The PDK used here is ASAP7 with modified .lib files: the timing, capacitance and power values were changed, while the .lef, .gds and wire RC files are unchanged. All results below are for the modified .lib, and differ from what the original PDK gives.

==> src/rtl/music_playback_controller.sv <==
// Playback sequencer for NUM_SONGS song memories: command decode, per-memory
// read control, note mux to the tone generator, end-of-song handling and play timer.
module music_playback_controller #(
   parameter int NUM_SONGS   = 4,
   parameter int SEL_BITS    = 2,
   parameter int DATA_WIDTH  = 10,
   parameter int TICK_CYCLES = 50000000
) (
   input  logic                            clk,
   input  logic                            rst,
   input  logic                            cmd_play,
   input  logic                            cmd_stop,
   input  logic                            cmd_next,
   input  logic                            cmd_prev,
   input  logic                            loop_en,
   input  logic [NUM_SONGS*DATA_WIDTH-1:0] mem_data,
   input  logic [NUM_SONGS-1:0]            mem_ready,
   output logic [NUM_SONGS-1:0]            read_en,
   output logic [NUM_SONGS-1:0]            read_rst,
   output logic [DATA_WIDTH-1:0]           note_out,
   output logic                            note_valid,
   output logic [SEL_BITS-1:0]             song_idx,
   output logic [2:0]                      state_out,
   output logic                            song_done,
   output logic [7:0]                      elapsed_sec
);

   typedef enum logic [2:0] {
      S_IDLE  = 3'd0,
      S_LOAD  = 3'd1,
      S_PLAY  = 3'd2,
      S_PAUSE = 3'd3,
      S_DONE  = 3'd4
   } state_t;

   typedef enum logic [2:0] {
      CMD_NONE,
      CMD_STOP,
      CMD_NEXT,
      CMD_PREV,
      CMD_PLAY
   } cmd_t;

   localparam int TICK_W = (TICK_CYCLES > 1) ? $clog2(TICK_CYCLES) : 1;
   localparam logic [TICK_W-1:0] TICK_LAST = TICK_W'(TICK_CYCLES - 1);

   state_t              state;
   cmd_t                cmd;
   logic                started;
   logic [TICK_W-1:0]   tick_cnt;
   logic [DATA_WIDTH-1:0] sel_data;
   logic                sel_ready;

   // Wrapping song selection; works for any NUM_SONGS, not only powers of two.
   function automatic logic [SEL_BITS-1:0] step_idx(input logic [SEL_BITS-1:0] idx,
                                                     input cmd_t c);
      logic [SEL_BITS-1:0] res;
      res = idx;
      if (c == CMD_NEXT) begin
         res = (idx == SEL_BITS'(NUM_SONGS - 1)) ? '0 : idx + 1'b1;
      end else if (c == CMD_PREV) begin
         res = (idx == '0) ? SEL_BITS'(NUM_SONGS - 1) : idx - 1'b1;
      end
      return res;
   endfunction

   always_comb begin
      cmd = CMD_NONE;
      if (cmd_stop)      cmd = CMD_STOP;
      else if (cmd_next) cmd = CMD_NEXT;
      else if (cmd_prev) cmd = CMD_PREV;
      else if (cmd_play) cmd = CMD_PLAY;
   end

   always_comb begin
      sel_data  = mem_data[song_idx*DATA_WIDTH +: DATA_WIDTH];
      sel_ready = mem_ready[song_idx];
   end

   always_ff @(posedge clk or posedge rst) begin
      if (rst) begin
         state       <= S_IDLE;
         song_idx    <= '0;
         started     <= 1'b0;
         tick_cnt    <= '0;
         elapsed_sec <= '0;
         note_out    <= '0;
         note_valid  <= 1'b0;
      end else begin
         // NOTE: non-blocking throughout; the later assignment in a branch overrides this silent default.
         note_out   <= '0;
         note_valid <= 1'b0;
         case (state)
            S_IDLE: begin
               case (cmd)
                  CMD_NEXT, CMD_PREV: song_idx <= step_idx(song_idx, cmd);
                  CMD_PLAY:           state    <= S_LOAD;
                  default: ;
               endcase
            end
            S_LOAD: begin
               started     <= 1'b0;
               tick_cnt    <= '0;
               elapsed_sec <= '0;
               state       <= S_PLAY;
            end
            S_PLAY: begin
               if (tick_cnt == TICK_LAST) begin
                  tick_cnt <= '0;
                  if (elapsed_sec != 8'hFF) elapsed_sec <= elapsed_sec + 1'b1;
               end else begin
                  tick_cnt <= tick_cnt + 1'b1;
               end
               if (sel_ready) started <= 1'b1;
               case (cmd)
                  CMD_STOP: state <= S_IDLE;
                  CMD_NEXT, CMD_PREV: begin
                     song_idx <= step_idx(song_idx, cmd);
                     state    <= S_LOAD;
                  end
                  CMD_PLAY: state <= S_PAUSE;
                  default: begin
                     // Memory dropping ready after having produced notes marks the end of the song.
                     if (started && !sel_ready) begin
                        state <= loop_en ? S_LOAD : S_DONE;
                     end else begin
                        note_out   <= sel_data;
                        note_valid <= sel_ready;
                     end
                  end
               endcase
            end
            S_PAUSE: begin
               case (cmd)
                  CMD_STOP: state <= S_IDLE;
                  CMD_NEXT, CMD_PREV: begin
                     song_idx <= step_idx(song_idx, cmd);
                     state    <= S_LOAD;
                  end
                  CMD_PLAY: state <= S_PLAY;
                  default: ;
               endcase
            end
            S_DONE: begin
               case (cmd)
                  CMD_STOP: state <= S_IDLE;
                  CMD_NEXT, CMD_PREV: begin
                     song_idx <= step_idx(song_idx, cmd);
                     state    <= S_IDLE;
                  end
                  CMD_PLAY: state <= S_LOAD;
                  default: ;
               endcase
            end
            default: state <= S_IDLE;
         endcase
      end
   end

   // Memory control decoded from the registered state only.
   always_comb begin
      // NOTE: default first so every path assigns read_en and no latch is inferred.
      read_en = '0;
      if (state == S_PLAY) read_en[song_idx] = 1'b1;
   end

   assign read_rst  = (state == S_PLAY || state == S_PAUSE) ? '0 : '1;
   assign song_done = (state == S_DONE);
   assign state_out = state;

endmodule

==> config.mk <==
export PLATFORM = asap7
export DESIGN_NAME = music_playback_controller
export DESIGN_NICKNAME = d
export VERILOG_FILES = /design/src/rtl/music_playback_controller.sv
export SDC_FILE = /design/constraint.sdc
export NUM_CORES = 1
export LEC_CHECK = 0
export ABC_AREA = 1
export BUFFER_PORTS_ARGS = -buffer_cell BUFx2_ASAP7_75t_R
export CORE_MARGIN = 2.5
export CORE_UTILIZATION = 50
export CORNER = WC
export CTS_CLUSTER_DIAMETER = 10
export DETAILED_ROUTE_END_ITERATION = 10
export GPL_TIMING_DRIVEN = 0
export PLACE_DENSITY = 0.75
export SETUP_SLACK_MARGIN = 50.0
export SLEW_MARGIN = 40
export SYNTH_ARGS = -nofsm -noshare
export SYNTH_HDL_FRONTEND = slang
export SYNTH_SLANG_ARGS = --single-unit
export TNS_END_PERCENT = 5
export WC_NLDM_LIB_FILES = /design/modified/asap7sc7p5t_AO_RVT_SS_nldm_211120.lib /design/modified/asap7sc7p5t_INVBUF_RVT_SS_nldm_220122.lib /design/modified/asap7sc7p5t_OA_RVT_SS_nldm_211120.lib /design/modified/asap7sc7p5t_SIMPLE_RVT_SS_nldm_211120.lib /design/modified/asap7sc7p5t_SEQ_RVT_SS_nldm_220123.lib
==> constraint.sdc <==
# times in ps, capacitances in fF
create_clock -name clk -period 832 [get_ports clk]
set_input_delay 166.4 -clock clk [delete_from_list [all_inputs] [get_ports clk]]
set_output_delay 166.4 -clock clk [all_outputs]
set_load 2 [all_outputs]
==> asap7_excerpts/config.mk <==
# From asap7/config.mk (excerpt)
# A value set with ?= is a default, which the design's own settings replace.
export DONT_USE_CELLS          = *x1p*_ASAP7* *xp*_ASAP7*
export DONT_USE_CELLS          += SDF* ICG*
export IO_PLACER_H             ?= M4
export IO_PLACER_V             ?= M5
export PLACE_DENSITY ?= 0.60
export MIN_ROUTING_LAYER       ?= M2
export MIN_CLK_ROUTING_LAYER   ?= M4
export MAX_ROUTING_LAYER       ?= M7
==> asap7_excerpts/tech.lef <==
# From asap7/lef/asap7_tech_1x_201209.lef (excerpt)
LAYER M2
  TYPE ROUTING ;
  DIRECTION HORIZONTAL ;
  WIDTH 0.018 ;
  PITCH 0.045 0.036 ;
END M2
LAYER M3
  TYPE ROUTING ;
  DIRECTION VERTICAL ;
  PITCH 0.036 ;
  WIDTH 0.018 ;
END M3
LAYER M4
  TYPE ROUTING ;
  DIRECTION HORIZONTAL ;
  PITCH 0.048 ;
  WIDTH 0.024 ;
END M4
LAYER M5
  TYPE ROUTING ;
  DIRECTION VERTICAL ;
  PITCH 0.048 ;
  WIDTH 0.024 ;
END M5
LAYER M6
  TYPE ROUTING ;
  DIRECTION HORIZONTAL ;
  PITCH 0.064 ;
  WIDTH 0.032 ;
END M6
LAYER M7
  TYPE ROUTING ;
  DIRECTION VERTICAL ;
  PITCH 0.064 ;
  WIDTH 0.032 ;
  TYPE ROUTING ;
  DIRECTION VERTICAL ;
END M7
# From asap7/lef/asap7sc7p5t_28_R_1x_220121a.lef (excerpt)
SITE asap7sc7p5t
  CLASS CORE ;
  SIZE 0.054 BY 0.270 ;
END asap7sc7p5t
==> asap7_excerpts/setRC.tcl <==
# From asap7/setRC.tcl (excerpt)
# Resistance in kohm and capacitance in fF, per um of wire. Final timing uses extracted values instead.
set_layer_rc -layer M2 -resistance 4.62311E-02 -capacitance 1.84542E-01
set_layer_rc -layer M3 -resistance 3.63251E-02 -capacitance 1.53955E-01
set_layer_rc -layer M4 -resistance 2.03083E-02 -capacitance 1.89434E-01
set_layer_rc -layer M5 -resistance 1.93005E-02 -capacitance 1.71593E-01
set_layer_rc -layer M6 -resistance 1.18619E-02 -capacitance 1.76146E-01
set_layer_rc -layer M7 -resistance 1.25311E-02 -capacitance 1.47030E-01
set_wire_rc -signal -resistance 3.23151E-02 -capacitance 1.73323E-01
set_wire_rc -clock -resistance 5.13971E-02 -capacitance 1.44549E-01
==> asap7_excerpts/modified/cells.lib <==
/* modified .lib: these are not the original PDK's values */
/* An excerpt, not the whole library; the values are the modified ones that the flow read. It holds,
   for a selection of cell families, the type with the most total area after synthesis of run 1.
   Some cells of the worst setup path after layout of run 1 are included. Delay tables are given for
   some arcs of that path, cut to the rows and columns near its slews and loads. Further tables are
   examples, with their first few index points only. Units and nominal conditions, the same in each
   file, are given once. Everything else is left out. */
/* /design/modified/asap7sc7p5t_AO_RVT_SS_nldm_211120.lib (modified) */
library (asap7sc7p5t_AO_RVT_SS_nldm_211120) {
  delay_model : table_lookup;
  capacitive_load_unit (1,ff);
  leakage_power_unit : "1pW";
  time_unit : "1ps";
  voltage_unit : "1V";
  nom_voltage : 0.63;
  lu_table_template (delay_template_7x7_x1) {
    variable_1 : input_net_transition;
    variable_2 : total_output_net_capacitance;
  }
  power_lut_template (power_template_7x7_x1) {
    variable_1 : input_transition_time;
    variable_2 : total_output_net_capacitance;
  }
  cell (AO22x1_ASAP7_75t_R) {
    area : 0.13122;
    leakage_power () {
      value : 1721.54;
    }
    pin (Y) {
      direction : output;
      function : "(A1 * A2) + (B1 * B2)";
      timing () {
        related_pin : "A1";
        timing_sense : positive_unate;
        timing_type : combinational;
        cell_rise (delay_template_7x7_x1) {
          index_1 ("5, 10, 20");
          index_2 ("0.72, 1.44");
          values ( \
            "31.2795, 37.1055", \
            "32.6715, 38.4969", \
            "35.3263, 41.1454" \
          );
        }
      }
      internal_power () {
        related_pin : "B2";
        when : "(!A1 * !A2 * B1)";
        rise_power (power_template_7x7_x1) {
          index_1 ("5, 10");
          index_2 ("0.72, 1.44");
          values ( \
            "0.108419, 0.112463", \
            "0.106371, 0.110168" \
          );
        }
      }
    }
    pin (A1) {
      direction : input;
      capacitance : 0.503752;
    }
    pin (A2) {
      direction : input;
      capacitance : 0.551985;
    }
    pin (B1) {
      direction : input;
      capacitance : 0.536224;
    }
    pin (B2) {
      direction : input;
      capacitance : 0.573302;
    }
  }
}
/* /design/modified/asap7sc7p5t_INVBUF_RVT_SS_nldm_220122.lib (modified) */
library (asap7sc7p5t_INVBUF_RVT_SS_nldm_211120) {
  lu_table_template (delay_template_7x7_x1) {
    variable_1 : input_net_transition;
    variable_2 : total_output_net_capacitance;
  }
  cell (BUFx12f_ASAP7_75t_R) {
    area : 0.26244;
    pin (Y) {
      direction : output;
      function : "A";
      timing () {
        related_pin : "A";
        timing_sense : positive_unate;
        timing_type : combinational;
        cell_fall (delay_template_7x7_x1) {
          index_1 ("10, 20, 40, 80");
          index_2 ("5.76, 11.52, 23.04");
          values ( \
            "43.6026, 49.537, 59.5701", \
            "49.6914, 55.6436, 65.5677", \
            "61.3979, 67.4867, 77.4739", \
            "78.4333, 84.8488, 95.3209" \
          );
        }
      }
    }
    pin (A) {
      direction : input;
      capacitance : 3.19841;
    }
  }
  cell (BUFx3_ASAP7_75t_R) {
    area : 0.08748;
    pin (Y) {
      direction : output;
      function : "A";
      timing () {
        related_pin : "A";
        timing_sense : positive_unate;
        timing_type : combinational;
        cell_fall (delay_template_7x7_x1) {
          index_1 ("40, 80");
          index_2 ("1.44, 2.88");
          values ( \
            "63.337, 69.0896", \
            "81.454, 87.7582" \
          );
        }
      }
    }
    pin (A) {
      direction : input;
      capacitance : 0.863929;
    }
  }
  cell (BUFx6f_ASAP7_75t_R) {
    area : 0.1458;
    leakage_power () {
      value : 11372;
    }
    pin (Y) {
      direction : output;
      function : "A";
      timing () {
        related_pin : "A";
        timing_sense : positive_unate;
        timing_type : combinational;
        cell_fall (delay_template_7x7_x1) {
          index_1 ("20, 40");
          index_2 ("2.88, 5.76");
          values ( \
            "49.262, 55.0492", \
            "61.0278, 66.8545" \
          );
        }
      }
    }
    pin (A) {
      direction : input;
      capacitance : 1.64528;
    }
  }
  cell (INVx1_ASAP7_75t_R) {
    area : 0.04374;
    leakage_power () {
      value : 1138.52;
    }
    pin (Y) {
      direction : output;
      function : "!A";
      timing () {
        related_pin : "A";
        timing_sense : negative_unate;
        timing_type : combinational;
        cell_rise (delay_template_7x7_x1) {
          index_1 ("5, 10");
          index_2 ("0.72, 1.44");
          values ( \
            "14.2085, 20.9113", \
            "16.7389, 23.4879" \
          );
        }
      }
    }
    pin (A) {
      direction : input;
      capacitance : 0.723457;
    }
  }
}
/* /design/modified/asap7sc7p5t_OA_RVT_SS_nldm_211120.lib (modified) */
library (asap7sc7p5t_OA_RVT_SS_nldm_211120) {
  lu_table_template (delay_template_7x7_x1) {
    variable_1 : input_net_transition;
    variable_2 : total_output_net_capacitance;
  }
  cell (OA21x2_ASAP7_75t_R) {
    area : 0.10206;
    leakage_power () {
      value : 4367.44;
    }
    pin (Y) {
      direction : output;
      function : "(A1 * B) + (A2 * B)";
      timing () {
        related_pin : "A1";
        timing_sense : positive_unate;
        timing_type : combinational;
        cell_rise (delay_template_7x7_x1) {
          index_1 ("5, 10");
          index_2 ("1.44, 2.88");
          values ( \
            "44.0881, 52.5593", \
            "46.3235, 54.8064" \
          );
        }
      }
    }
    pin (A1) {
      direction : input;
      capacitance : 0.574566;
    }
    pin (A2) {
      direction : input;
      capacitance : 0.608075;
    }
    pin (B) {
      direction : input;
      capacitance : 0.595401;
    }
  }
}
/* /design/modified/asap7sc7p5t_SIMPLE_RVT_SS_nldm_211120.lib (modified) */
library (asap7sc7p5t_SIMPLE_RVT_SS_nldm_211120) {
  lu_table_template (delay_template_7x7_x1) {
    variable_1 : input_net_transition;
    variable_2 : total_output_net_capacitance;
  }
  power_lut_template (power_template_7x7_x1) {
    variable_1 : input_transition_time;
    variable_2 : total_output_net_capacitance;
  }
  cell (AND2x2_ASAP7_75t_R) {
    area : 0.08748;
    leakage_power () {
      value : 3613.54;
    }
    pin (Y) {
      direction : output;
      function : "(A * B)";
    }
    pin (A) {
      direction : input;
      capacitance : 0.56832;
    }
    pin (B) {
      direction : input;
      capacitance : 0.622793;
    }
  }
  cell (AND2x4_ASAP7_75t_R) {
    area : 0.1458;
    pin (Y) {
      direction : output;
      function : "(A * B)";
      timing () {
        related_pin : "B";
        timing_sense : positive_unate;
        timing_type : combinational;
        cell_fall (delay_template_7x7_x1) {
          index_1 ("20, 40, 80");
          index_2 ("2.88, 5.76");
          values ( \
            "45.7114, 52.2284", \
            "55.6884, 62.0322", \
            "70.9684, 77.8832" \
          );
        }
      }
    }
    pin (A) {
      direction : input;
      capacitance : 1.21007;
    }
    pin (B) {
      direction : input;
      capacitance : 1.16189;
    }
  }
  cell (AND3x4_ASAP7_75t_R) {
    area : 0.20412;
    pin (Y) {
      direction : output;
      function : "(A * B * C)";
      timing () {
        related_pin : "B";
        timing_sense : positive_unate;
        timing_type : combinational;
        cell_fall (delay_template_7x7_x1) {
          index_1 ("20, 40, 80");
          index_2 ("2.88, 5.76");
          values ( \
            "61.3817, 68.862", \
            "71.7827, 79.2421", \
            "91.0812, 98.7259" \
          );
        }
      }
    }
    pin (A) {
      direction : input;
      capacitance : 1.18066;
    }
    pin (B) {
      direction : input;
      capacitance : 1.1273;
    }
    pin (C) {
      direction : input;
      capacitance : 1.16777;
    }
  }
  cell (NAND2x1_ASAP7_75t_R) {
    area : 0.08748;
    leakage_power () {
      value : 1876.62;
    }
    pin (Y) {
      direction : output;
      function : "(!A) + (!B)";
      timing () {
        related_pin : "A";
        timing_sense : negative_unate;
        timing_type : combinational;
        cell_rise (delay_template_7x7_x1) {
          index_1 ("5, 10");
          index_2 ("0.72, 1.44, 2.88");
          values ( \
            "23.5501, 31.0175, 45.6376", \
            "26.1369, 33.6684, 48.3492" \
          );
        }
      }
    }
    pin (A) {
      direction : input;
      capacitance : 1.25786;
    }
    pin (B) {
      direction : input;
      capacitance : 1.25724;
    }
  }
  cell (NOR2x1_ASAP7_75t_R) {
    area : 0.08748;
    leakage_power () {
      value : 1974.69;
    }
    pin (Y) {
      direction : output;
      function : "(!A * !B)";
      timing () {
        related_pin : "A";
        timing_sense : negative_unate;
        timing_type : combinational;
        cell_rise (delay_template_7x7_x1) {
          index_1 ("5, 10");
          index_2 ("0.72, 1.44, 2.88");
          values ( \
            "23.8454, 31.7971, 47.5269", \
            "26.6363, 34.647, 50.4414" \
          );
        }
      }
    }
    pin (A) {
      direction : input;
      capacitance : 1.17526;
    }
    pin (B) {
      direction : input;
      capacitance : 1.19457;
    }
  }
  cell (OR3x1_ASAP7_75t_R) {
    area : 0.08748;
    leakage_power () {
      value : 2511.64;
    }
    pin (Y) {
      direction : output;
      function : "(A) + (B) + (C)";
      timing () {
        related_pin : "A";
        timing_sense : positive_unate;
        timing_type : combinational;
        cell_rise (delay_template_7x7_x1) {
          index_1 ("5, 10");
          index_2 ("0.72, 1.44");
          values ( \
            "20.9834, 26.2992", \
            "22.8856, 28.2276" \
          );
        }
      }
      internal_power () {
        related_pin : "C";
        rise_power (power_template_7x7_x1) {
          index_1 ("5, 10, 20");
          index_2 ("0.72, 1.44");
          values ( \
            "0.0889852, 0.0921769", \
            "0.0872066, 0.0903993", \
            "0.0828447, 0.0855321" \
          );
        }
      }
    }
    pin (A) {
      direction : input;
      capacitance : 0.697457;
    }
    pin (B) {
      direction : input;
      capacitance : 0.648847;
    }
    pin (C) {
      direction : input;
      capacitance : 0.649508;
    }
  }
  cell (TIEHIx1_ASAP7_75t_R) {
    area : 0.04374;
    leakage_power () {
      value : 2.64074;
    }
    pin (H) {
      direction : output;
      function : "1";
    }
  }
  cell (XOR2x2_ASAP7_75t_R) {
    area : 0.16038;
    leakage_power () {
      value : 7570.52;
    }
    pin (Y) {
      direction : output;
      function : "(A * !B) + (!A * B)";
      timing () {
        related_pin : "A";
        timing_sense : positive_unate;
        timing_type : combinational;
        when : "!B";
        cell_rise (delay_template_7x7_x1) {
          index_1 ("5, 10, 20");
          index_2 ("1.44, 2.88, 5.76");
          values ( \
            "40.4958, 47.9808, 60.8774", \
            "42.2814, 49.7504, 62.6379", \
            "45.3574, 52.8261, 65.6929" \
          );
        }
      }
    }
    pin (A) {
      direction : input;
      capacitance : 1.07601;
    }
    pin (B) {
      direction : input;
      capacitance : 1.14447;
    }
  }
}
/* /design/modified/asap7sc7p5t_SEQ_RVT_SS_nldm_220123.lib (modified) */
library (asap7sc7p5t_SEQ_RVT_SS_nldm_220123) {
  lu_table_template (delay_template_7x7) {
    variable_1 : input_net_transition;
    variable_2 : total_output_net_capacitance;
  }
  power_lut_template (passive_power_template_7x1) {
    variable_1 : input_transition_time;
  }
  cell (DFFASRHQNx1_ASAP7_75t_R) {
    area : 0.37908;
    leakage_power () {
      value : 5045.53;
    }
    pin (QN) {
      direction : output;
      function : "IQN";
      timing () {
        related_pin : "CLK";
        timing_sense : non_unate;
        timing_type : rising_edge;
        cell_fall (delay_template_7x7) {
          index_1 ("80, 160");
          index_2 ("1.44, 2.88");
          values ( \
            "135.823, 152.88", \
            "154.621, 171.672" \
          );
        }
      }
    }
    pin (CLK) {
      direction : input;
      capacitance : 0.598895;
      internal_power () {
        when : "(!D * !RESETN * !SETN * !QN)";
        rise_power (passive_power_template_7x1) {
          index_1 ("5, 10, 20");
          values ( \
            "0.254722, 0.252835, 0.249847" \
          );
        }
      }
    }
    pin (D) {
      direction : input;
      capacitance : 0.728379;
    }
    pin (RESETN) {
      direction : input;
      capacitance : 0.971554;
    }
    pin (SETN) {
      direction : input;
      capacitance : 1.41645;
    }
    ff (IQN,IQNN) {
      clear : "!SETN";
      clocked_on : "CLK";
      next_state : "!D";
      preset : "!RESETN";
    }
  }
}
# results with the modified .lib
# Cells and area after synthesis of run 1, for the excerpt's cell types

Instances and area:

| cell type        | count | area (µm²) |
|---|---|---|
| DFFASRHQNx1      | 51    | 19.333 |
| OR3x1            | 42    | 3.674 |
| AO22x1           | 26    | 3.412 |
| INVx1            | 53    | 2.318 |
| AND2x2           | 19    | 1.662 |
| XOR2x2           | 10    | 1.604 |
| NAND2x1          | 17    | 1.487 |
| NOR2x1           | 16    | 1.400 |
| OA21x2           | 12    | 1.225 |
| BUFx6f           | 5     | 0.729 |
| BUFx12f          | 2     | 0.525 |
| AND2x4           | 2     | 0.292 |
| AND3x4           | 1     | 0.204 |
| BUFx3            | 1     | 0.087 |
| TIEHIx1          | 1     | 0.044 |
| other types (23) | 126   | 13.224 |
| all cells        | 384   | 51.220 |

# Slew, load and delay along the final worst setup path of run 1

Extracted parasitics: loads include the wires, and delays are computed at the effective capacitance, not at the whole load.

Kind: register -> output
Clock arrival at the launching flip-flop: 179.4 ps

Arc by arc:

| cell type   | pins    | transitions | input wire delay (ps) | input slew (ps) | fanout | load capacitance (fF) | arc delay (ps) |
|---|---|---|---|---|---|---|---|
| DFFASRHQNx1 | CLK->QN | rise->fall  | 0.0                   | 147.2           | 2      | 2.12                  | 159.6 |
| BUFx3       | A->Y    | fall->fall  | 0.1                   | 63.5            | 2      | 2.31                  | 77.6 |
| AND3x4      | B->Y    | fall->fall  | 0.1                   | 29.5            | 2      | 4.12                  | 69.5 |
| BUFx12f     | A->Y    | fall->fall  | 0.2                   | 31.0            | 6      | 8.06                  | 57.8 |
| AND2x4      | B->Y    | fall->fall  | 2.3                   | 27.9            | 1      | 1.84                  | 47.3 |
| BUFx6f      | A->Y    | fall->fall  | 0.2                   | 20.9            | 1      | 2.84                  | 49.6 |

Arrival time: 644.1 ps
Data required time: 665.6 ps
Setup slack: 21.5 ps

# results with the modified .lib
==> impl_metrics.env, run 1 <==
export IMPL_status="finished, final reports clean"
export IMPL_switching_share_pct=46.0
export IMPL_finalMaxSlewViolations=0
export IMPL_p_leak_nw=1220
export IMPL_power_switching_w=0.000151
export IMPL_highest_delay_cell_along_the_critical_path="DFFASRHQNx1_ASAP7_75t_R"
export IMPL_worstReg2RegEnd="elapsed_sec[0]"
export IMPL_clk_pin_slew_ps=147
export IMPL_floorplan_initialDensity_pct=52.5
export IMPL_clock_sinks=51
export IMPL_timing_fmax_mhz=1230
export IMPL_drt_first_pass_iters=4
export IMPL_route_detailed_drc=0
export IMPL_postSynthCellCount=384
export IMPL_critical_path_class="reg2out"
export IMPL_rrSetupSlack_ps=89
export IMPL_cp_arrival_ps=644
export IMPL_routed_via_count=3973
export IMPL_ioPinCount=84
export IMPL_finalHoldViolations=0
export IMPL_min_period_over_period_pct=97.4
export IMPL_timing_critical_path_slowest_cell_delay_ps=160
export IMPL_clkLatencyLatePin_ps=184
export IMPL_diodes=0
export IMPL_globalplace_congestion=0.558
export IMPL_powerDensity_nw_per_um2=5050
export IMPL_min_period_ps=810
export IMPL_postSynth_topFlopCell="DFFASRHQNx1_ASAP7_75t_R"
export IMPL_hpwl_um=991
export IMPL_regArea_um2=19.3
export IMPL_share_of_synthesized_flip_flops_with_an_asynchronous_set_or_reset_pct=100
export IMPL_wl_per_cell_um=1.93
export IMPL_syn_area_per_cell_um2=0.133
export IMPL_crit_path_max_fanout=6
export IMPL_yosys_area_top_type_share_pct=37.7
export IMPL_track_usage_pct=6.23
export IMPL_multi_input_comb_area_um2=27.0
export IMPL_drt_iter0_drc=89
export IMPL_timing_critical_path_buf_inv=3
export IMPL_flow_area_growth_from_synthesis_pct=26.9
export IMPL_min_delay_worst_type="in2async"
export IMPL_buffer_ports_inserted=83
export IMPL_clock_root_buffer="BUFx2_ASAP7_75t_R"
export IMPL_end_kind="output port"
export IMPL_whs_ps=38.5
export IMPL_post_route_wl_um=1190
export IMPL_chipHeight_um=15.1
export IMPL_yosys_reg_bits=51
export IMPL_number_of_filler_instances_in_the_final_layout=516
export IMPL_report_final_setup_viol=0
export IMPL_grt_pass1_vias=3822
export IMPL_timing_critical_path_cells="BUFx3 -> AND3x4 -> BUFx12f -> AND2x4 -> BUFx6f"
export IMPL_depth_of_the_worst_register_to_register_path=8
export IMPL_largest_net_degree_at_the_start_of_global_routing=16
export IMPL_die_area_um2=229
export IMPL_finClkSkew_ps=23.6
export IMPL_placeableCoreArea_um2=97.6
export IMPL_power_share_clock_pct=11.3
export IMPL_synth_top_cells_by_area="DFFASRHQNx1_ASAP7_75t_R (38%), OR3x1_ASAP7_75t_R (7.2%), AO22x1_ASAP7_75t_R (6.7%)"
export IMPL_vdd_drop_max_mv=3.58
export IMPL_clock_tree_htree_level_count=2
export IMPL_worst_slew_pin_slew_ps=164
export IMPL_finalInstanceArea_um2=65.0
export IMPL_timing_critical_path_required_ps=666
export IMPL_syn_area_um2=51.2
export IMPL_path_delay_family="buffers and inverters"
export IMPL_regToRegStartpoint="state_out[2]"
export IMPL_placed_cell_area_um2=62.6
export IMPL_remaining_global_route_overflow=0
export IMPL_synth_lib_cells_used_distinct=38
export IMPL_tritoncts="done"
export IMPL_maximum_capacitance_violations=0
export IMPL_die_x_um=15.1
export IMPL_yosysWarningCount=1
export IMPL_buffer_depth_of_the_longest_clock_path=2
export IMPL_placement_rows=36
export IMPL_internal_power_w=0.000176
export IMPL_grt_setup_unrepaired="yes"
export IMPL_post_synthesis_sequential_area_ratio_pct=37.7
export IMPL_num_nets_final=592
export IMPL_cts_bufs_inserted=5
export IMPL_detail_route_antenna_nets=0
export IMPL_setup_worst_path_start_class="flop"
export IMPL_synth_area_leader_cell="DFFASRHQNx1_ASAP7_75t_R"
export IMPL_first_pass_grt_wire_length_um=1870
export IMPL_combinationalPowerShare_pct=65.6
export IMPL_via_per_inst=6.47
export IMPL_ratio_of_cells_with_drive_above_1_in_the_final_layout_pct=38.2
export IMPL_slew_headroom_pct=48.7
export IMPL_share_seq_of_total_power_pct=23.1
==> layer usage <==
| metal | track usage [%] | wire, µm | up-vias |
|---|---|---|---|
| M5 | 1.59 | 40 | 0 |
| M4 | 5.83 | 238 | 39 |
| M7 | 0 | 0 | - |
| M1 | - | - | 1571 |
| M3 | 12.3 | 554 | 265 |
| M2 | 10.9 | 355 | 2098 |
| M6 | 0 | 0 | 0 |
==> worst max-delay path by stage <==
| stage | from | to | slack (ps) | cells past startpoint |
|---|---|---|---|---|
| floorplan | state_out[1] | read_en[0] | 157 | 5 |
| global placement | rst | tick_cnt[18] | 39 | 2 |
| detailed placement | state_out[1] | read_en[1] | 70 | 6 |
| CTS | state_out[2] | read_en[0] | 17 | 5 |
| global route | state_out[2] | read_en[0] | -6 | 5 |
| finish | state_out[2] | read_en[2] | 22 | 5 |
==> synthesized netlist by cell type, types with 5 or more instances <==
master                   number
AND2x2_ASAP7_75t_R           19
AO21x1_ASAP7_75t_R           18
AO22x1_ASAP7_75t_R           26
AO32x1_ASAP7_75t_R            8
AOI21x1_ASAP7_75t_R          27
BUFx2_ASAP7_75t_R             8
BUFx6f_ASAP7_75t_R            5
DFFASRHQNx1_ASAP7_75t_R      51
INVx1_ASAP7_75t_R            53
INVx2_ASAP7_75t_R             7
INVx4_ASAP7_75t_R             5
NAND2x1_ASAP7_75t_R          17
NOR2x1_ASAP7_75t_R           16
OA21x2_ASAP7_75t_R           12
OAI21x1_ASAP7_75t_R           9
OR2x2_ASAP7_75t_R             7
OR3x1_ASAP7_75t_R            42
OR4x1_ASAP7_75t_R            13
XOR2x2_ASAP7_75t_R           10
==> per-stage QoR <==
step                      setup slack (ps)  total power [W]  TNS (ps)  std cells  util, %
after floorplan                        157         0.000241         0        434        -
after global placement                39.3         0.000273         0        589     63.1
after detailed placement              69.8         0.000280         0        598     64.1
after CTS                             17.1         0.000326         0        614     66.3
after global routing                 -6.37         0.000340     -22.8        614     66.6
final                                 21.5         0.000328         0        614     66.6
==> final cells by class <==
cell class	instances	share of cell area [%]
clock inverters	1	0.135
multi-input cells	250	41.5
flip-flops and latches	51	29.8
inverters	66	5.21
repair buffers	104	13.0
plain buffers	12	2.60
well taps	72	3.23
clock buffers	7	1.14
tie cells	51	3.43
==> power by group through the flow <==
stage          Clock (W)  Combinational, W  Sequential (W)
2_1_floorplan          0          0.000166       0.0000758
3_3_place_gp           0          0.000196       0.0000770
3_5_place_dp           0          0.000203       0.0000771
4_1_cts        0.0000377          0.000213       0.0000758
5_1_grt        0.0000389          0.000225       0.0000767
6_report       0.0000370          0.000215       0.0000757
==> registers in the layout, summed over array words and instances, names as in the netlist <==
name	count
note_out	10
tick_cnt	26
elapsed_sec	8
note_valid	1
state_out	3
song_idx	2
started	1
==> cell families (layout without fill, tap and decap cells) <==
logic type,Yosys count,in the layout,synth area share (%)
xor gates and xnor gates,12,12,3.76
other,1,51,0.0854
DFF,51,51,37.7
and+or+nand+nor,130,130,23.7
buffers and inverters,82,190,10.2
AOI/OAI and AO/OA,108,108,24.5
==> timing repair <==
action | in CTS | in global routing
hold endpoints to repair | 6 | 0
pin swaps | 4 | 3
hold buffers | 1 | 0
setup buffers | 12 | 0
setup endpoints to repair | 8 | 16
resized for setup | 19 | 10
==> tightest hold or removal path, delay by kind of cell <==
kind,cells,cell delay (ps)
buffers and inverters,3,138
==> cell usage in the layout, fill, tap and decap left out, drive strengths merged, types with 2 or more instances in the layout <==
master	count
OR2	8
AO31	2
TIEHI	51
INV	67
NOR2	16
DFFASRHQN	51
AO21	21
AO32	8
NAND2	18
AND2	21
OAI21	9
XNOR2	2
AOI21	27
OR4	17
XOR2	10
AO22	26
OA21	12
OR3	43
AND3	5
BUF	123
(Power assumes the default switching activity.)
==> run 2, diff against run 1 <==
Settings changed: ABC_AREA 1 to 0.
# results with the modified .lib
==> run 2 against run 1 <==
Effect of this change:
- the flow now finishes with violations (negative setup slack)
- clock skew decreased by 0.096 ps
- global-route usage is 0.34 points higher
- clock power fell by 6.5%
- routed wire length rose by 8.3%
- area after synthesis up 3.6%
- critical path depth rose by 1
- non-clock buffer count rose by 12
- die area up 2.4%
- fmax fell by 5.8%
- first-iteration DRC count rose by 25%
- sequential share of layout area shrank 0.71 points
- clock-buffer cell count unchanged
==> impl_metrics.env, run 2 <==
export IMPL_status="finished, violations left"
export IMPL_failed_checks="negative setup slack"
export IMPL_track_usage_pct=6.57
export IMPL_buffer_depth_of_the_longest_clock_path=2
export IMPL_layout_cells_most_common="BUFx2_ASAP7_75t_R"
export IMPL_finalCoreUtilization_pct=65.0
export IMPL_postSynthCellCount=403
export IMPL_die_x_um=15.3
export IMPL_worst_slew_pin_slew_ps=176
export IMPL_setup_worst_path_start_class="flop"
export IMPL_chipHeight_um=15.3
export IMPL_detail_route_antenna_nets=0
export IMPL_synthMostInstantiatedCell="INVx1_ASAP7_75t_R"
export IMPL_regMostFlops="tick_cnt"
export IMPL_total_power_w=0.000294
export IMPL_synth_top_cells_by_area="DFFASRHQNx1_ASAP7_75t_R (36%), AO21x1_ASAP7_75t_R (6.9%), AND2x2_ASAP7_75t_R (5.1%)"
export IMPL_globalplace_congestion=0.590
export IMPL_hpwl_um=1050
export IMPL_post_route_wl_um=1290
export IMPL_routed_via_count=4384
export IMPL_maximum_capacitance_violations=0
export IMPL_highest_delay_cell_along_the_critical_path="DFFASRHQNx1_ASAP7_75t_R"
export IMPL_timing_critical_path_cells="INVx2 -> AND3x1 -> BUFx6f -> BUFx6f -> AND3x1 -> BUFx3"
export IMPL_clock_tree_htree_level_count=2
export IMPL_clock_root_buffer="BUFx2_ASAP7_75t_R"
export IMPL_share_of_synthesized_flip_flops_with_an_asynchronous_set_or_reset_pct=100
export IMPL_min_period_ps=860
export IMPL_placeableCoreArea_um2=102
export IMPL_finalHoldViolations=0
export IMPL_p_leak_nw=1260
export IMPL_end_kind="output port"
export IMPL_placement_rows=37
export IMPL_crit_path_max_fanout=5
export IMPL_synth_lib_cells_used_distinct=44
export IMPL_cp_arrival_ps=694
export IMPL_diodes=0
export IMPL_layout_setup_ws_ps=-27.9
export IMPL_grt_pass1_vias=4070
export IMPL_powerDensity_nw_per_um2=4420
export IMPL_syn_area_um2=53.1
export IMPL_clk_pin_slew_ps=146
export IMPL_synthTopCellsByCount="INVx1_ASAP7_75t_R (57), DFFASRHQNx1_ASAP7_75t_R (51), AO21x1_ASAP7_75t_R (42)"
export IMPL_top_regs="tick_cnt: 26 flops, note_out: 10 flops, elapsed_sec: 8 flops"
export IMPL_vdd_drop_max_mv=1.79
export IMPL_drt_first_pass_iters=4
export IMPL_timing_fmax_mhz=1160
export IMPL_flow_area_growth_from_synthesis_pct=25.4
export IMPL_min_period_over_period_pct=103
export IMPL_yosys_reg_bits=51
export IMPL_largest_net_degree_at_the_start_of_global_routing=15
export IMPL_remaining_global_route_overflow=0
export IMPL_number_of_filler_instances_in_the_final_layout=593
export IMPL_synth_area_leader_cell="DFFASRHQNx1_ASAP7_75t_R"
export IMPL_buffer_ports_inserted=83
export IMPL_finClkSkew_ps=23.5
export IMPL_timing_critical_path_required_ps=666
export IMPL_syn_area_per_cell_um2=0.132
export IMPL_worstSetupPathDepth=6
export IMPL_min_delay_worst_type="in2async"
export IMPL_floorplan_initialDensity_pct=51.8
export IMPL_largest_reg_flops=26
export IMPL_grt_setup_unrepaired="yes"
export IMPL_route_detailed_drc=0
export IMPL_tritoncts="done"
export IMPL_ioPinCount=84
export IMPL_post_synthesis_sequential_area_ratio_pct=36.4
export IMPL_critical_path_class="reg2out"
export IMPL_clock_sinks=51
export IMPL_ratio_of_cells_with_drive_above_1_in_the_final_layout_pct=44.9
export IMPL_clkLatencyLatePin_ps=183
export IMPL_timing_critical_path_buf_inv=4
export IMPL_die_area_um2=234
export IMPL_path_delay_family="buffers and inverters"
export IMPL_mostFrequentLayoutCells="BUFx2_ASAP7_75t_R (104), INVx1_ASAP7_75t_R (54), DFFASRHQNx1_ASAP7_75t_R (51), TIEHIx1_ASAP7_75t_R (51), AO21x1_ASAP7_75t_R (42)"
export IMPL_yosysWarningCount=1
export IMPL_slew_headroom_pct=44.9
export IMPL_drt_iter0_drc=111
export IMPL_finalMaxSlewViolations=0
export IMPL_postSynth_topFlopCell="DFFASRHQNx1_ASAP7_75t_R"
export IMPL_first_pass_grt_wire_length_um=2010
export IMPL_depth_of_the_worst_register_to_register_path=7
export IMPL_yosys_area_top_type_share_pct=36.4
export IMPL_wl_per_cell_um=2.03
export IMPL_timing_critical_path_slowest_cell_delay_ps=163
export IMPL_report_final_setup_viol=5
export IMPL_via_per_inst=6.90
export IMPL_regArea_um2=19.3
export IMPL_multi_input_comb_area_um2=28.2
export IMPL_cts_bufs_inserted=5
export IMPL_num_nets_final=611
-- run 2: cell type report --
type / instances / area share (%)
Multi-Input combinational cell: 263 / 42.3
Sequential cell: 51 / 29.0
Timing Repair Buffer: 100 / 11.6
Buffer: 28 / 5.08
Inverter: 60 / 4.20
Tie cell: 51 / 3.35
Tap cell: 74 / 3.24
Clock buffer: 7 / 1.07
Clock inverter: 1 / 0.0657
-- run 2: worst paths after layout --
kind                       slack (ps)              to         start
max in group asynchronous         550     note_out[3]           rst
setup / recovery                  -28      read_en[1]  state_out[1]
hold reg to reg                   133    tick_cnt[24]  tick_cnt[24]
min in group clk                   66     note_out[0]  mem_data[10]
setup reg to reg                   56  elapsed_sec[6]   tick_cnt[0]
hold / removal                     40     tick_cnt[6]           rst
-- run 2: what timing repair did --
| action | 4_1_cts | 5_1_grt |
|---|---|---|
| pin swaps | 0 | 8 |
| setup buffers | 10 | 2 |
| resized for setup | 22 | 7 |
| hold buffers | 1 | 0 |
| endpoints found under the setup margin | 11 | 16 |
| hold endpoints to repair | 7 | 0 |
-- run 2: stage by stage --
step | TNS (ps) | instance area (µm²) | hold slack [ps] | std cells | setup slack (ps)
finish | -124 | 66.6 | 40.2 | 635 | -27.9
global route | -285 | 66.6 | 21.2 | 635 | -61.1
CTS | -130 | 66.1 | 31.7 | 633 | -28.3
detailed placement | -72.5 | 64.1 | 136 | 614 | -19.3
global placement | -49.9 | 63.5 | 136 | 610 | -13.0
floorplan | 0 | 55.3 | 130 | 453 | 83.8
-- run 2: layer usage --
layer	routed length (µm)	vias to the layer above	GRT usage, %
M1	-	1678	-
M2	437	2365	13.7
M3	596	260	12.7
M4	110	81	1.97
M5	142	0	3.87
M6	0	0	0
M7	0	-	0
-- run 2: tightest hold or removal path, stage by stage --
cell and delay [ps]:
BUFx2_ASAP7_75t_R 40, BUFx2_ASAP7_75t_R 58, INVx4_ASAP7_75t_R 40
-- run 2: cells by family after synthesis --
| logic type | after synthesis | synth area share [%] |
|---|---|---|
| XOR/XNOR | 2 | 0.604 |
| AO/OA/AOI/OAI | 117 | 26.2 |
| flip-flops | 51 | 36.4 |
| AND/OR/NAND/NOR | 144 | 26.3 |
| other | 1 | 0.0824 |
| buffers and inverters | 88 | 10.4 |
-- run 2: power breakdown --
part           internal (W)  switching, W   total, W  leakage [nW]
combinational      0.000105     0.0000952   0.000202          1120
sequential        0.0000521    0.00000606  0.0000583           121
clock             0.0000126     0.0000220  0.0000346          23.3
==> run 3, diff against run 2 <==
Clock period 832 ps to 850 ps, I/O delays scaled along.
# results with the modified .lib
==> run 3 against run 2 <==
Effect of this change:
- largest cell class unchanged
- largest power group unchanged
- combinational power down 3%
- the run still ends with negative setup slack unresolved
- clock skew up 1.5 ps
- design area down 0.31%
- routed wire length down 0.16%
- power down 3.0%
==> impl_metrics.env, run 3 (synthesized netlist as in run 2, its figures left out) <==
export IMPL_detail_route_antenna_nets=0
export IMPL_highest_delay_cell_along_the_critical_path="DFFASRHQNx1_ASAP7_75t_R"
export IMPL_ioPinCount=84
export IMPL_finalInstanceArea_um2=66.4
export IMPL_flow_area_growth_from_synthesis_pct=25.1
export IMPL_diodes=0
export IMPL_finalCoreUtilization_pct=64.8
export IMPL_layout_setup_ws_ps=-12.3
export IMPL_routed_via_count=4344
export IMPL_remaining_global_route_overflow=0
export IMPL_timing_critical_path_required_ps=680
export IMPL_setup_worst_path_start_class="flop"
export IMPL_num_nets_final=611
export IMPL_chipHeight_um=15.3
export IMPL_drt_iter0_drc=95
export IMPL_placed_cells=614
export IMPL_post_route_wl_um=1290
export IMPL_clk_pin_slew_ps=145
export IMPL_timing_critical_path_slowest_cell_delay_ps=163
export IMPL_buffer_ports_inserted=83
export IMPL_whs_ps=44.3
export IMPL_via_per_inst=6.84
export IMPL_largest_reg_flops=26
export IMPL_slew_headroom_pct=45.2
export IMPL_wl_per_cell_um=2.02
export IMPL_ratio_of_cells_with_drive_above_1_in_the_final_layout_pct=44.7
export IMPL_route_detailed_drc=0
export IMPL_p_leak_nw=1250
export IMPL_vdd_drop_max_mv=1.71
export IMPL_cts_bufs_inserted=5
export IMPL_combinationalPowerShare_pct=68.2
export IMPL_layout_cells_most_common="BUFx2_ASAP7_75t_R"
export IMPL_finalHoldViolations=0
export IMPL_mostFrequentLayoutCells="BUFx2_ASAP7_75t_R (104), INVx1_ASAP7_75t_R (55), DFFASRHQNx1_ASAP7_75t_R (51), TIEHIx1_ASAP7_75t_R (51), AO21x1_ASAP7_75t_R (42)"
export IMPL_switching_share_pct=42.0
export IMPL_share_seq_of_total_power_pct=19.9
export IMPL_power_share_clock_pct=11.9
export IMPL_detailroute_wirelength_m3_um=595
export IMPL_finalMaxSlewViolations=0
export IMPL_worstSetupPathDepth=6
export IMPL_min_period_over_period_pct=101
export IMPL_largest_net_degree_at_the_start_of_global_routing=15
export IMPL_end_kind="output port"
export IMPL_regMostFlops="tick_cnt"
export IMPL_wirelength_m2_um=427
export IMPL_internal_power_w=0.000164
export IMPL_total_power_w=0.000286
export IMPL_fin_cells=635
export IMPL_clock_sinks=51
export IMPL_regArea_um2=19.3
export IMPL_report_final_setup_viol=5
export IMPL_timing_fmax_mhz=1160
export IMPL_clkLatencyLatePin_ps=184
export IMPL_grt_setup_unrepaired="yes"
export IMPL_min_period_ps=862
export IMPL_placement_rows=37
export IMPL_floorplan_initialDensity_pct=51.8
export IMPL_cp_arrival_ps=692
export IMPL_hpwl_um=1050
export IMPL_sum_of_m4_wire_segment_lengths_after_detailed_routing_um=120
export IMPL_path_delay_family="buffers and inverters"
export IMPL_finClkSkew_ps=25.0
export IMPL_globalplace_congestion=0.590
export IMPL_grt_pass1_vias=4070
export IMPL_worst_slew_pin_slew_ps=175
export IMPL_critical_path_class="reg2out"
export IMPL_top_regs="tick_cnt: 26 flops, note_out: 10 flops, elapsed_sec: 8 flops"
export IMPL_status="finished, violations left"
export IMPL_depth_of_the_worst_register_to_register_path=7
export IMPL_first_pass_grt_wire_length_um=2010
export IMPL_min_delay_worst_type="in2async"
export IMPL_multi_input_comb_area_um2=28.2
export IMPL_track_usage_pct=6.57
export IMPL_clock_tree_htree_level_count=2
export IMPL_maximum_capacitance_violations=0
export IMPL_clock_root_buffer="BUFx2_ASAP7_75t_R"
export IMPL_topRoutingLayerUsed="M5"
export IMPL_timing_critical_path_buf_inv=4
export IMPL_placed_cell_area_um2=64.1
export IMPL_failed_checks="negative setup slack"
export IMPL_placeableCoreArea_um2=102
export IMPL_die_x_um=15.3
export IMPL_die_area_um2=234
export IMPL_buffer_depth_of_the_longest_clock_path=2
export IMPL_timing_critical_path_cells="INVx2 -> AND3x1 -> BUFx6f -> BUFx6f -> AND3x1 -> BUFx3"
export IMPL_power_switching_w=0.000120
export IMPL_powerDensity_nw_per_um2=4300
export IMPL_tritoncts="done"
export IMPL_drt_first_pass_iters=4
export IMPL_crit_path_max_fanout=5
export IMPL_number_of_filler_instances_in_the_final_layout=596
run 3: timing repair:
item	in CTS	in global routing
setup endpoints to repair	11	12
gates resized for setup	20	5
setup buffers	10	2
endpoints found under the hold margin	7	0
hold buffers	1	0
run 3: power by group through the flow:
stage | clock (W) | sequential, W | combinational, W
2_1_floorplan | 0 | 0.0000586 | 0.000152
3_3_place_gp | 0 | 0.0000592 | 0.000177
3_5_place_dp | 0 | 0.0000592 | 0.000179
4_1_cts | 0.0000345 | 0.0000568 | 0.000192
5_1_grt | 0.0000362 | 0.0000576 | 0.000203
6_report | 0.0000339 | 0.0000569 | 0.000195
run 3: stage by stage:
step | setup slack [ps] | TNS (ps)
2_1_floorplan | 98.2 | 0
3_3_place_gp | 1.42 | 0
3_5_place_dp | -4.90 | -14.9
4_1_cts | -13.9 | -57.7
5_1_grt | -46.8 | -212
6_report | -12.3 | -46.3
run 3: cell type report:
type,instances,share of cell area [%]
Buffer,28,4.92
Clock buffer,7,1.08
Clock inverter,1,0.0659
Inverter,60,4.17
Multi-Input combinational cell,263,42.4
Sequential cell,51,29.1
Tap cell,74,3.25
Tie cell,51,3.36
Timing Repair Buffer,100,11.6
run 3: routing by layer:
metal / up-vias / global-route usage (%)
M7: - / 0
M6: 0 / 0
M5: 0 / 3.87
M4: 77 / 1.97
M3: 261 / 12.7
M2: 2328 / 13.7
M1: 1678 / -
run 3: worst min-delay path, delay by kind of cell:
kind / cells / cell delay, ps
buffers and inverters: 3 / 138
run 3: worst paths after layout:
kind | startpoint | end | slack (ps)
max | state_out[1] | read_en[1] | -12
min | rst | tick_cnt[6] | 44
min reg2reg | tick_cnt[24] | tick_cnt[24] | 134
max reg2reg | tick_cnt[0] | elapsed_sec[1] | 83
max in group asynchronous | rst | note_out[3] | 564
min in group clk | mem_data[10] | note_out[0] | 70
